`config.mk`:
```
export PLATFORM = ihp-sg13g2
export DESIGN_NAME = mod107_digit_mult_seq_flat
export DESIGN_NICKNAME = d
export VERILOG_FILES = /design/src/rtl/mod107_digit_mult_seq_if.sv /design/src/rtl/mod107_digit_mult_seq.sv /design/src/flat_wrapper.sv
export SDC_FILE = /design/constraint.sdc
export NUM_CORES = 1
export LEC_CHECK = 0
export BUFFER_PORTS_ARGS = -buffer_cell sg13g2_buf_2
export CAP_MARGIN = 0
export CORE_AREA = 20 20 153 156
export DETAILED_ROUTE_END_ITERATION = 16
export DIE_AREA = 0 0 173 176
export GPL_TIMING_DRIVEN = 0
export PLACE_DENSITY_LB_ADDON = 0.25
export SLEW_MARGIN = 20
export SYNTH_ARGS = -nofsm -noshare
export SYNTH_HDL_FRONTEND = slang
export SYNTH_SLANG_ARGS = --single-unit
```
`constraint.sdc`:
```
create_clock -name clk -period 6.7 [get_ports clk]
set_clock_uncertainty 0.15 [all_clocks]
set_input_delay 1.34 -clock clk [delete_from_list [all_inputs] [get_ports clk]]
set_output_delay 1.34 -clock clk [all_outputs]
set_load 0.03 [all_outputs]
```
`src/rtl/mod107_digit_mult_seq_if.sv`:
```
// Operand/result handshake bundle for the digit-serial modular multiplier.
// master = operand source and result consumer, slave = multiplier.
interface mod107_digit_mult_seq_if #(
    parameter int W = 7
);
    logic         in_valid;
    logic         in_ready;
    logic [W-1:0] in_a;
    logic [W-1:0] in_b;
    logic         out_valid;
    logic         out_ready;
    logic [W-1:0] out_result;

    modport master (
        output in_valid, in_a, in_b, out_ready,
        input  in_ready, out_valid, out_result
    );

    modport slave (
        input  in_valid, in_a, in_b, out_ready,
        output in_ready, out_valid, out_result
    );
endinterface

```
`src/rtl/mod107_digit_mult_seq.sv`:
```
// Sequential (a*b) mod MOD: nine 3x3 digit products, one per cycle,
// through a single weighted, pre-reducing multiplier slot.
module mod107_digit_mult_seq #(
    parameter int MOD = 107
) (
    input  logic                    clk,
    input  logic                    rst_n,
    mod107_digit_mult_seq_if.slave  bus,
    output logic                    busy
);
    localparam int W     = $clog2(MOD);
    localparam int NPAIR = 9;
    localparam int PW    = 13;

    localparam logic [1:0] S_IDLE = 2'd0;
    localparam logic [1:0] S_RUN  = 2'd1;
    localparam logic [1:0] S_DONE = 2'd2;

    // 2^(3k) mod MOD, folded at elaboration time
    function automatic logic [W-1:0] pow8(input int k);
        int r;
        r = 1;
        for (int n = 0; n < k; n++) r = (r * 8) % MOD;
        return W'(r);
    endfunction

    localparam logic [W-1:0] WT0 = pow8(0);
    localparam logic [W-1:0] WT1 = pow8(1);
    localparam logic [W-1:0] WT2 = pow8(2);
    localparam logic [W-1:0] WT3 = pow8(3);
    localparam logic [W-1:0] WT4 = pow8(4);

    logic [1:0]   state_q, state_d;
    logic [W-1:0] a_q, b_q;
    logic [W-1:0] acc_q, acc_d;
    logic [W-1:0] res_q;
    logic [3:0]   step_q;

    logic [1:0]   di, dj;
    logic [2:0]   dk;
    logic [8:0]   a9, b9;
    logic [2:0]   a_dig, b_dig;
    logic [W-1:0] wt;
    logic [PW-1:0] prod;
    logic [W-1:0] term;
    logic [W:0]   sum;

    // step -> (i, j) digit indices, row-major over A digits
    always_comb begin
        di = 2'd0;
        dj = 2'd0;
        case (step_q)
            4'd0: begin di = 2'd0; dj = 2'd0; end
            4'd1: begin di = 2'd0; dj = 2'd1; end
            4'd2: begin di = 2'd0; dj = 2'd2; end
            4'd3: begin di = 2'd1; dj = 2'd0; end
            4'd4: begin di = 2'd1; dj = 2'd1; end
            4'd5: begin di = 2'd1; dj = 2'd2; end
            4'd6: begin di = 2'd2; dj = 2'd0; end
            4'd7: begin di = 2'd2; dj = 2'd1; end
            4'd8: begin di = 2'd2; dj = 2'd2; end
            default: begin di = 2'd0; dj = 2'd0; end
        endcase
    end

    // digit select, weight lookup and the shared reducing multiplier slot
    always_comb begin
        a9 = {2'b00, a_q};
        b9 = {2'b00, b_q};
        case (di)
            2'd0:    a_dig = a9[2:0];
            2'd1:    a_dig = a9[5:3];
            default: a_dig = a9[8:6];
        endcase
        case (dj)
            2'd0:    b_dig = b9[2:0];
            2'd1:    b_dig = b9[5:3];
            default: b_dig = b9[8:6];
        endcase
        dk = {1'b0, di} + {1'b0, dj};
        case (dk)
            3'd0:    wt = WT0;
            3'd1:    wt = WT1;
            3'd2:    wt = WT2;
            3'd3:    wt = WT3;
            default: wt = WT4;
        endcase
        prod = PW'(a_dig) * PW'(b_dig) * PW'(wt);
        term = W'(prod % PW'(MOD));
        sum  = {1'b0, acc_q} + {1'b0, term};
        if (sum >= (W+1)'(MOD)) acc_d = W'(sum - (W+1)'(MOD));
        else                    acc_d = W'(sum);
    end

    // control: accept, nine fixed RUN cycles, hold result until taken
    always_comb begin
        state_d = state_q;
        unique case (state_q)
            S_IDLE: if (bus.in_valid) state_d = S_RUN;
            S_RUN:  if (step_q == 4'(NPAIR - 1)) state_d = S_DONE;
            S_DONE: if (bus.out_ready) state_d = S_IDLE;
            default: state_d = S_IDLE;
        endcase
    end

    // state, operand capture, accumulation and result latch
    always_ff @(posedge clk or negedge rst_n) begin
        if (!rst_n) begin
            state_q <= S_IDLE;
            a_q     <= '0;
            b_q     <= '0;
            acc_q   <= '0;
            res_q   <= '0;
            step_q  <= '0;
        end else begin
            state_q <= state_d;
            case (state_q)
                S_IDLE: begin
                    if (bus.in_valid) begin
                        a_q    <= bus.in_a;
                        b_q    <= bus.in_b;
                        acc_q  <= '0;
                        step_q <= '0;
                    end
                end
                S_RUN: begin
                    acc_q <= acc_d;
                    if (step_q == 4'(NPAIR - 1)) begin
                        res_q  <= acc_d;
                        step_q <= '0;
                    end else begin
                        step_q <= step_q + 4'd1;
                    end
                end
                default: ;
            endcase
        end
    end

    assign bus.in_ready   = (state_q == S_IDLE);
    assign bus.out_valid  = (state_q == S_DONE);
    assign bus.out_result = res_q;
    assign busy           = (state_q != S_IDLE);
endmodule
```
`src/flat_wrapper.sv`:
```
// flat-port wrapper written by rule: the top's interface ports become plain ports
module mod107_digit_mult_seq_flat 
#(
    parameter int MOD = 107
)
  (clk, rst_n, busy, bus_in_valid, bus_in_a, bus_in_b, bus_out_ready, bus_in_ready, bus_out_valid, bus_out_result);
  mod107_digit_mult_seq_if bus_i ();
  input  logic clk;
  input  logic rst_n;
  output logic busy;
  input wire logic [$bits(bus_i.in_valid)-1:0] bus_in_valid;
  input wire logic [$bits(bus_i.in_a)-1:0] bus_in_a;
  input wire logic [$bits(bus_i.in_b)-1:0] bus_in_b;
  input wire logic [$bits(bus_i.out_ready)-1:0] bus_out_ready;
  output wire logic [$bits(bus_i.in_ready)-1:0] bus_in_ready;
  output wire logic [$bits(bus_i.out_valid)-1:0] bus_out_valid;
  output wire logic [$bits(bus_i.out_result)-1:0] bus_out_result;
  assign bus_i.in_valid = bus_in_valid;
  assign bus_i.in_a = bus_in_a;
  assign bus_i.in_b = bus_in_b;
  assign bus_i.out_ready = bus_out_ready;
  assign bus_in_ready = bus_i.in_ready;
  assign bus_out_valid = bus_i.out_valid;
  assign bus_out_result = bus_i.out_result;
  mod107_digit_mult_seq #(.MOD(MOD)) u_core (.clk(clk), .rst_n(rst_n), .bus(bus_i), .busy(busy));
endmodule
```
==> impl_metrics.json, run 1 <==
{
  "layout.nets": 706,
  "synth.avg_cell_area_sq_um": 12.53,
  "dpl.hpwl_mm": 13.45,
  "grt_pass1_wl_mm": 27.40,
  "rsz0062_at_grt": "no",
  "ctsRootBufferMaster": "buf_4",
  "yosysUniqueCellTypes": 38,
  "grt_max_degree": 9,
  "synth.most_common_cell": "o21ai_1",
  "synth.cell_area_sq_mm": 0.007796,
  "yosysTopAreaCell": "dfrbpq_1",
  "ys_ff_latch": 34,
  "crit_arrival_ps": 6050,
  "grt_pass1_vias": 4585,
  "wl_metal3_mm": 6.924,
  "final_hold_viol_count": 0,
  "cp_num_buf_inv": 17,
  "core_sq_mm": 0.01753,
  "rows": 35,
  "worstSetupPathType": "reg2reg",
  "register_area_sq_mm": 0.001666,
  "dr_wl_metal4_um": 620,
  "grt.total_usage": 0.07487,
  "yosysWarnings": 1,
  "startpoint_type": "register",
  "start_util": 0.4448,
  "drv_fanout": 0,
  "clk_latency_ps": 240,
  "netlist_top_cells_area": "dfrbpq_1 (21%), o21ai_1 (6.4%), mux2_1 (6.1%)",
  "clkTransAtPathRegs_ps": 40,
  "max_stage_delay_ps": 290,
  "nWellTaps": 0,
  "numCtsBuffers": 9,
  "required_ps": 6670,
  "path_max_fanout": 8,
  "cts_tree": "done",
  "cap_viol_max_count": 0,
  "drtIter0Drc": 280,
  "hold_buffers": 0,
  "wl_metal2_mm": 9.163,
  "antenna_left": 0,
  "post-route-period-util": 0.9077,
  "dr.pass1.iters": 4,
  "syn_nets": 640,
  "max_freq_mhz": 164.4,
  "synthTopCellsByCount": "o21ai_1 (55), nand2_1 (53), nor2_1 (53), a21oi_1 (43), a21o_1 (36)",
  "tns_ps": 0,
  "die_area_sq_mm": 0.03045,
  "cts_htree_levels": 3,
  "tightestPinTransition_ps": 367.0,
  "synthCells": 622,
  "ys_dominant_reg_cell": "dfrbpq_1",
  "wire_per_inst_um": 24.14,
  "cts_sinks": 34,
  "ios": 28,
  "cp_slowest_cell": "mux4_1",
  "via_count": 4725,
  "path_common_cell": "buf_1",
  "hold_path_class": "reg2reg",
  "cts_resized": 0,
  "overflow": 0,
  "antenna_found_initial": 0,
  "min_period_ps": 6081,
  "path_delay_family": "buffers and inverters",
  "finalSetupViolCount": 0,
  "yosys.area.top_type_share": 0.2137,
  "cts_setup_buffers": 0,
  "slew_violations": 0,
  "io_buffer_count": 27,
  "slew_headroom": 0.8536,
  "gp_congestion": 0.4932,
  "area_delta_synth_final_pct": 7.843,
  "multiInputGateArea_sq_mm": 0.005407,
  "clock_path_buffers": 2,
  "drive_gt1_frac": 0.1156,
  "fp.dieH_um": 176,
  "yosysSeqAreaShare": 0.2137,
  "n_fill_cell": 1145,
  "critPathCaptureType": "register",
  "dieWidth_um": 173,
  "routed_wirelength_mm": 16.71,
  "diodes": 0,
  "drc": 0,
  "status": "completed",
  "routed_via_density": 6.828,
  "post-route-util": 0.4797
}
-- cell families after synthesis --
kind of cell,share of synthesized area
XOR/XNOR,0.03724
AO/OA/AOI/OAI,0.2522
flip-flops,0.2137
multiplexers,0.07285
AND/OR/NAND/NOR,0.3312
buffers and inverters,0.09286
-- worst min-delay path: cells and delay by family (launching register included) --
| kind | cells | cell delay (ps) |
|---|---|---|
| AND/OR/NAND/NOR | 1 | 30 |
| AO/OA/AOI/OAI | 1 | 40 |
| flip-flops | 1 | 180 |
-- layout by cell type, fill, tap and decap left out, drive strengths merged, types with 7 or more instances in the layout --
cell type and count:
a221oi 29, buf 117, nand4 9, nand2 55, nor3 34, mux2 27
a21o 36, and2 22, nor2b 18, nand3 22, a22oi 13, nor4 11
or2 16, nand3b 7, nand2b 14, or3 10, dfrbpq 34, a21oi 47
xnor2 14, inv 28, nor2 54, o21ai 55
-- worst paths after layout --
path                                                      startpoint  depth (start not counted)  slack (ps)                                    to
worst min register to register  u_core.bus.out_result[5]$_DFFE_PN0P_                          2         130  u_core.bus.out_result[5]$_DFFE_PN0P_
max in group asynchronous                                      rst_n                          3        4660             u_core.a_q[1]$_DFFE_PN0P_
min in group asynchronous                                      rst_n                          2        1330  u_core.bus.out_result[3]$_DFFE_PN0P_
worst min-delay path            u_core.bus.out_result[5]$_DFFE_PN0P_                          2         130  u_core.bus.out_result[5]$_DFFE_PN0P_
worst max register to register          u_core.step_q[0]$_DFFE_PN0P_                         37         620  u_core.bus.out_result[2]$_DFFE_PN0P_
worst max-delay path                    u_core.step_q[0]$_DFFE_PN0P_                         37         620  u_core.bus.out_result[2]$_DFFE_PN0P_
-- flip-flops by register name, summed over array words and instances (netlist names) --
signal	count
u_core.a_q	7
u_core.acc_q	7
u_core.b_q	7
u_core.bus.out_result	7
u_core.state_q	2
u_core.step_q	4
-- stage by stage --
step	hold slack [ps]	setup WS, ps	cells	area [sq um]
floorplan	130.6	2083	622	7796
global placement	123.8	1349	649	8041
detailed placement	124.7	695.9	677	8245
CTS	136.5	650.6	692	8408
global route	155.3	187.7	692	8408
finish	134.2	618.6	692	8408
-- final cells by class --
type                            instances  share of cell area
Clock inverter                          6            0.003884
Inverter                               22             0.01446
Sequential cell                        34              0.1981
Timing Repair Buffer                   55             0.05330
Buffer                                 53             0.07164
Multi-Input combinational cell        513              0.6431
Clock buffer                            9             0.01554
-- routing by layer --
layer,part of all wire,global-route usage,vias up
Metal1,-,-,2395
Metal2,0.55,0.2017,2177
Metal3,0.41,0.1097,153
Metal4,0.037,0,0
Metal5,0,0,-
Power of run 1 is left out: the tool's default activity adds up to more than one toggle a clock period on the data nets, which glitch-free logic cannot reach.
==> run 2: changes to the inputs <==
- CORE_AREA: 20 20 153 156 -> 18 18 151 154
- DIE_AREA: 0 0 173 176 -> 0 0 169 172
==> run 2 against run 1 <==
Compared with the run above: design area did not move; worst hold slack is essentially flat; register-to-register slack better by 99 ps; first-iteration DRC count is 22% higher; non-clock buffer count unchanged; count of clock-buffer cells in the layout unchanged; core utilization unchanged; final cell count did not move; fmax is 1.7% higher; via count fell by 0.15%.
==> impl_metrics.json, run 2 (synthesis results as in run 1) <==
{
  "drtIter0Drc": 341,
  "ios": 28,
  "die_area_sq_mm": 0.02907,
  "routed_via_density": 6.818,
  "ctsRootBufferMaster": "buf_4",
  "grt.total_usage": 0.07910,
  "dpl.hpwl_mm": 13.28,
  "cp_slowest_cell": "mux4_1",
  "clock_path_buffers": 2,
  "routed_wirelength_mm": 16.34,
  "slew_headroom": 0.8626,
  "finalSetupViolCount": 0,
  "cp_num_buf_inv": 20,
  "dieWidth_um": 169,
  "startpoint_type": "register",
  "fp.dieH_um": 172,
  "cts_htree_levels": 3,
  "timing.hold.ws_ps": 134.2,
  "cts_tree": "done",
  "drc": 0,
  "tightestPinTransition_ps": 344.4,
  "slew_violations": 0,
  "worstSetupPathType": "reg2reg",
  "status": "completed",
  "max_freq_mhz": 167.2,
  "clk_latency_ps": 230,
  "min_period_ps": 5982,
  "cap_viol_max_count": 0,
  "path_delay_family": "buffers and inverters",
  "grt_max_degree": 9,
  "cts_sinks": 34,
  "area_delta_synth_final_pct": 7.843,
  "cts_setup_buffers": 0,
  "antenna_left": 0,
  "numCtsBuffers": 9,
  "tns_ps": 0,
  "rows": 35,
  "required_ps": 6660,
  "final_hold_viol_count": 0,
  "path_max_fanout": 8,
  "grt_pass1_vias": 4608,
  "grt_pass1_wl_mm": 27.59,
  "hold_buffers": 0,
  "clkTransAtPathRegs_ps": 40,
  "dr.pass1.iters": 5,
  "nWellTaps": 0,
  "cts_resized": 0,
  "path_common_cell": "buf_1",
  "hold_path_class": "reg2reg",
  "final_cell_mix": "o21ai_1 (55), nor2_1 (53), nand2_1 (53)",
  "gp_congestion": 0.4700,
  "layout.nets": 706,
  "layout_commonest_cell": "o21ai_1",
  "antenna_found_initial": 0,
  "via_count": 4718,
  "start_util": 0.4448,
  "critPathCaptureType": "register",
  "overflow": 0,
  "drv_fanout": 0,
  "wire_per_inst_um": 23.61,
  "diodes": 0,
  "drive_gt1_frac": 0.1156,
  "crit_arrival_ps": 5950,
  "max_stage_delay_ps": 290,
  "post-route-period-util": 0.8929,
  "io_buffer_count": 27,
  "core_sq_mm": 0.01753,
  "rsz0062_at_grt": "no"
}
[run 2: path summary, 6_finish.rpt]
| check | start | to | slack (ps) | cells after the start |
|---|---|---|---|---|
| max in group asynchronous | rst_n | u_core.b_q[1]$_DFFE_PN0P_ | 4670 | 3 |
| min reg2reg | u_core.bus.out_result[5]$_DFFE_PN0P_ | u_core.bus.out_result[5]$_DFFE_PN0P_ | 130 | 2 |
| min | u_core.bus.out_result[5]$_DFFE_PN0P_ | u_core.bus.out_result[5]$_DFFE_PN0P_ | 130 | 2 |
| min in group asynchronous | rst_n | u_core.bus.out_result[3]$_DFFE_PN0P_ | 1310 | 2 |
| max | u_core.step_q[0]$_DFFE_PN0P_ | u_core.bus.out_result[2]$_DFFE_PN0P_ | 720 | 40 |
| max reg2reg | u_core.step_q[0]$_DFFE_PN0P_ | u_core.bus.out_result[2]$_DFFE_PN0P_ | 720 | 40 |
[run 2: worst register-to-register path: cells and delay by family, from the launching register on]
| kind | cells | stage delay [ps] |
|---|---|---|
| mux | 2 | 430 |
| buf+inv | 20 | 2480 |
| compound gates | 9 | 1440 |
| simple gates | 7 | 860 |
| xor+xnor | 2 | 290 |
| flops | 1 | 220 |
[run 2: routing by layer]
metal	wire, um	GRT usage	part of all wire	vias up
Metal5	0	0	0	-
Metal1	-	-	-	2390
Metal4	829	0.003535	0.051	0
Metal3	6648	0.1098	0.41	168
Metal2	8861	0.2179	0.54	2160
[run 2: metrics by stage]
stage | utilization | instances | area, sq um | setup slack (ps)
finish | 0.4797 | 692 | 8408 | 717.9
global route | 0.4797 | 692 | 8408 | 210.7
CTS | 0.4797 | 692 | 8408 | 739.8
detailed placement | 0.4704 | 677 | 8245 | 781.7
global placement | 0.4588 | 649 | 8041 | 1348
floorplan | - | 622 | 7796 | 2083
[run 2: area by class of cell]
cell class,count,area (sq um)
fill,1114,9119
sequential,34,1666
multi-input combinational,513,5407
clock buffer,9,130.6
buffer,53,602.4
inverter,22,121.6
timing repair buffer,55,448.2
clock inverter,6,32.66
Power of run 2 is left out for the same reason.
==> run 3: changes to the inputs <==
- CELL_PAD_IN_SITES_DETAIL_PLACEMENT: not set -> 0
- CELL_PAD_IN_SITES_GLOBAL_PLACEMENT: not set -> 1
==> run 3 against run 2 <==
Compared with the run above: critical path depth shrank 1; non-clock buffer count is the same; die area is the same; critical endpoint unchanged.
==> impl_metrics.json, run 3 (synthesis results as in run 1) <==
{
  "status": "completed",
  "multiInputGateArea_sq_mm": 0.005407,
  "cts_resized": 0,
  "min_period_ps": 6003,
  "ios": 28,
  "fp.dieH_um": 172,
  "slew_headroom": 0.8586,
  "clock_path_buffers": 2,
  "crit_end": "u_core.bus.out_result[2]$_DFFE_PN0P_",
  "worstSetupPathType": "reg2reg",
  "register_area_sq_mm": 0.001666,
  "reg2reg_from": "u_core.step_q[1]$_DFFE_PN0P_",
  "final_hold_viol_count": 0,
  "final_cell_mix": "o21ai_1 (55), nor2_1 (53), nand2_1 (53)",
  "drv_fanout": 0,
  "rr_endpoint": "u_core.bus.out_result[2]$_DFFE_PN0P_",
  "via_count": 4630,
  "rsz0062_at_grt": "no",
  "path_common_cell": "buf_1",
  "tightestPinTransition_ps": 354.5,
  "tns_ps": 0,
  "rows": 35,
  "path_max_fanout": 8,
  "gp_congestion": 0.4430,
  "setup_ws_ps": 696.6,
  "cts_htree_levels": 3,
  "cts_tree": "done",
  "drc": 0,
  "dr.pass1.iters": 4,
  "dp_slack_ps": 781.0,
  "crit_start": "u_core.step_q[1]$_DFFE_PN0P_",
  "antenna_found_initial": 0,
  "finalSetupViolCount": 0,
  "start_util": 0.4448,
  "ctsRootBufferMaster": "buf_4",
  "numCtsBuffers": 9,
  "die_area_sq_mm": 0.02907,
  "antenna_left": 0,
  "required_ps": 6660,
  "startpoint_type": "register",
  "post-route-period-util": 0.8960,
  "grt_pass1_vias": 4757,
  "core_sq_mm": 0.01753,
  "n_fill_cell": 1109,
  "cap_viol_max_count": 0,
  "diodes": 0,
  "layout_commonest_cell": "o21ai_1",
  "clk_latency_ps": 220,
  "routed_via_density": 6.691,
  "cts_sinks": 34,
  "worst-r2r-setup-slack_ps": 700,
  "slew_violations": 0,
  "grt.total_usage": 0.08169,
  "routed_wirelength_mm": 16.95,
  "hold_buffers": 0,
  "hold_path_class": "reg2reg",
  "layout.nets": 706,
  "cts_setup_buffers": 0,
  "nWellTaps": 0,
  "clkTransAtPathRegs_ps": 40,
  "max_stage_delay_ps": 290,
  "grt_max_degree": 9,
  "wire_per_inst_um": 24.49,
  "cp_slowest_cell": "mux4_1",
  "grt_pass1_wl_mm": 28.30,
  "drive_gt1_frac": 0.1156,
  "max_freq_mhz": 166.6,
  "drtIter0Drc": 309,
  "critPathCaptureType": "register",
  "area_delta_synth_final_pct": 7.843,
  "overflow": 0,
  "io_buffer_count": 27,
  "reg2regPathDepth": 39,
  "crit_arrival_ps": 5960,
  "dpl.hpwl_mm": 13.81,
  "dieWidth_um": 169
}
## run 3: cell counts in the layout (fill, tap and decap cells not counted)
Identical to the previous run, type by type.
## run 3: cell type report
cell class	count	area share
clock buffer	9	0.01554
multi-input combinational	513	0.6431
buffer	53	0.07164
timing repair buffer	55	0.05330
sequential	34	0.1981
clock inverter	6	0.003884
inverter	22	0.01446
## run 3: worst min-delay path by stage
stage / from / endpoint / depth (start not counted)
after floorplan: u_core.acc_q[5]$_DFFE_PN0P_ / u_core.acc_q[5]$_DFFE_PN0P_ / 2
after global placement: u_core.bus.out_result[3]$_DFFE_PN0P_ / u_core.bus.out_result[3]$_DFFE_PN0P_ / 2
after detailed placement: u_core.bus.out_result[5]$_DFFE_PN0P_ / u_core.bus.out_result[5]$_DFFE_PN0P_ / 2
after CTS: u_core.bus.out_result[5]$_DFFE_PN0P_ / u_core.bus.out_result[5]$_DFFE_PN0P_ / 2
after global routing: u_core.bus.out_result[5]$_DFFE_PN0P_ / u_core.bus.out_result[5]$_DFFE_PN0P_ / 2
final: u_core.bus.out_result[5]$_DFFE_PN0P_ / u_core.bus.out_result[5]$_DFFE_PN0P_ / 2
## run 3: critical path: cells and delay by family (launching register included)
kind,cells,cell delay (ps)
DFF,1,230
AOI/OAI and AO/OA,9,1430
muxes,1,290
and+or+nand+nor,10,1360
xor gates and xnor gates,2,300
buffers and inverters,17,2130
## run 3: per-stage QoR
| step | utilization | instance area (sq um) | hold WS (ps) | instances |
|---|---|---|---|---|
| after floorplan | - | 7796 | 130.6 | 622 |
| after global placement | 0.4588 | 8041 | 120.4 | 649 |
| after detailed placement | 0.4704 | 8245 | 125.7 | 677 |
| after CTS | 0.4797 | 8408 | 137.0 | 692 |
| after global routing | 0.4797 | 8408 | 158.3 | 692 |
| final | 0.4797 | 8408 | 136.1 | 692 |
## run 3: metal layers
metal / wire length, um / track usage / vias up
Metal4: 574 / 0.001125 / 0
Metal1: - / - / 2390
Metal3: 7930 / 0.1332 / 101
Metal5: 0 / 0 / -
Metal2: 8442 / 0.2010 / 2139
Power of run 3 is left out for the same reason.
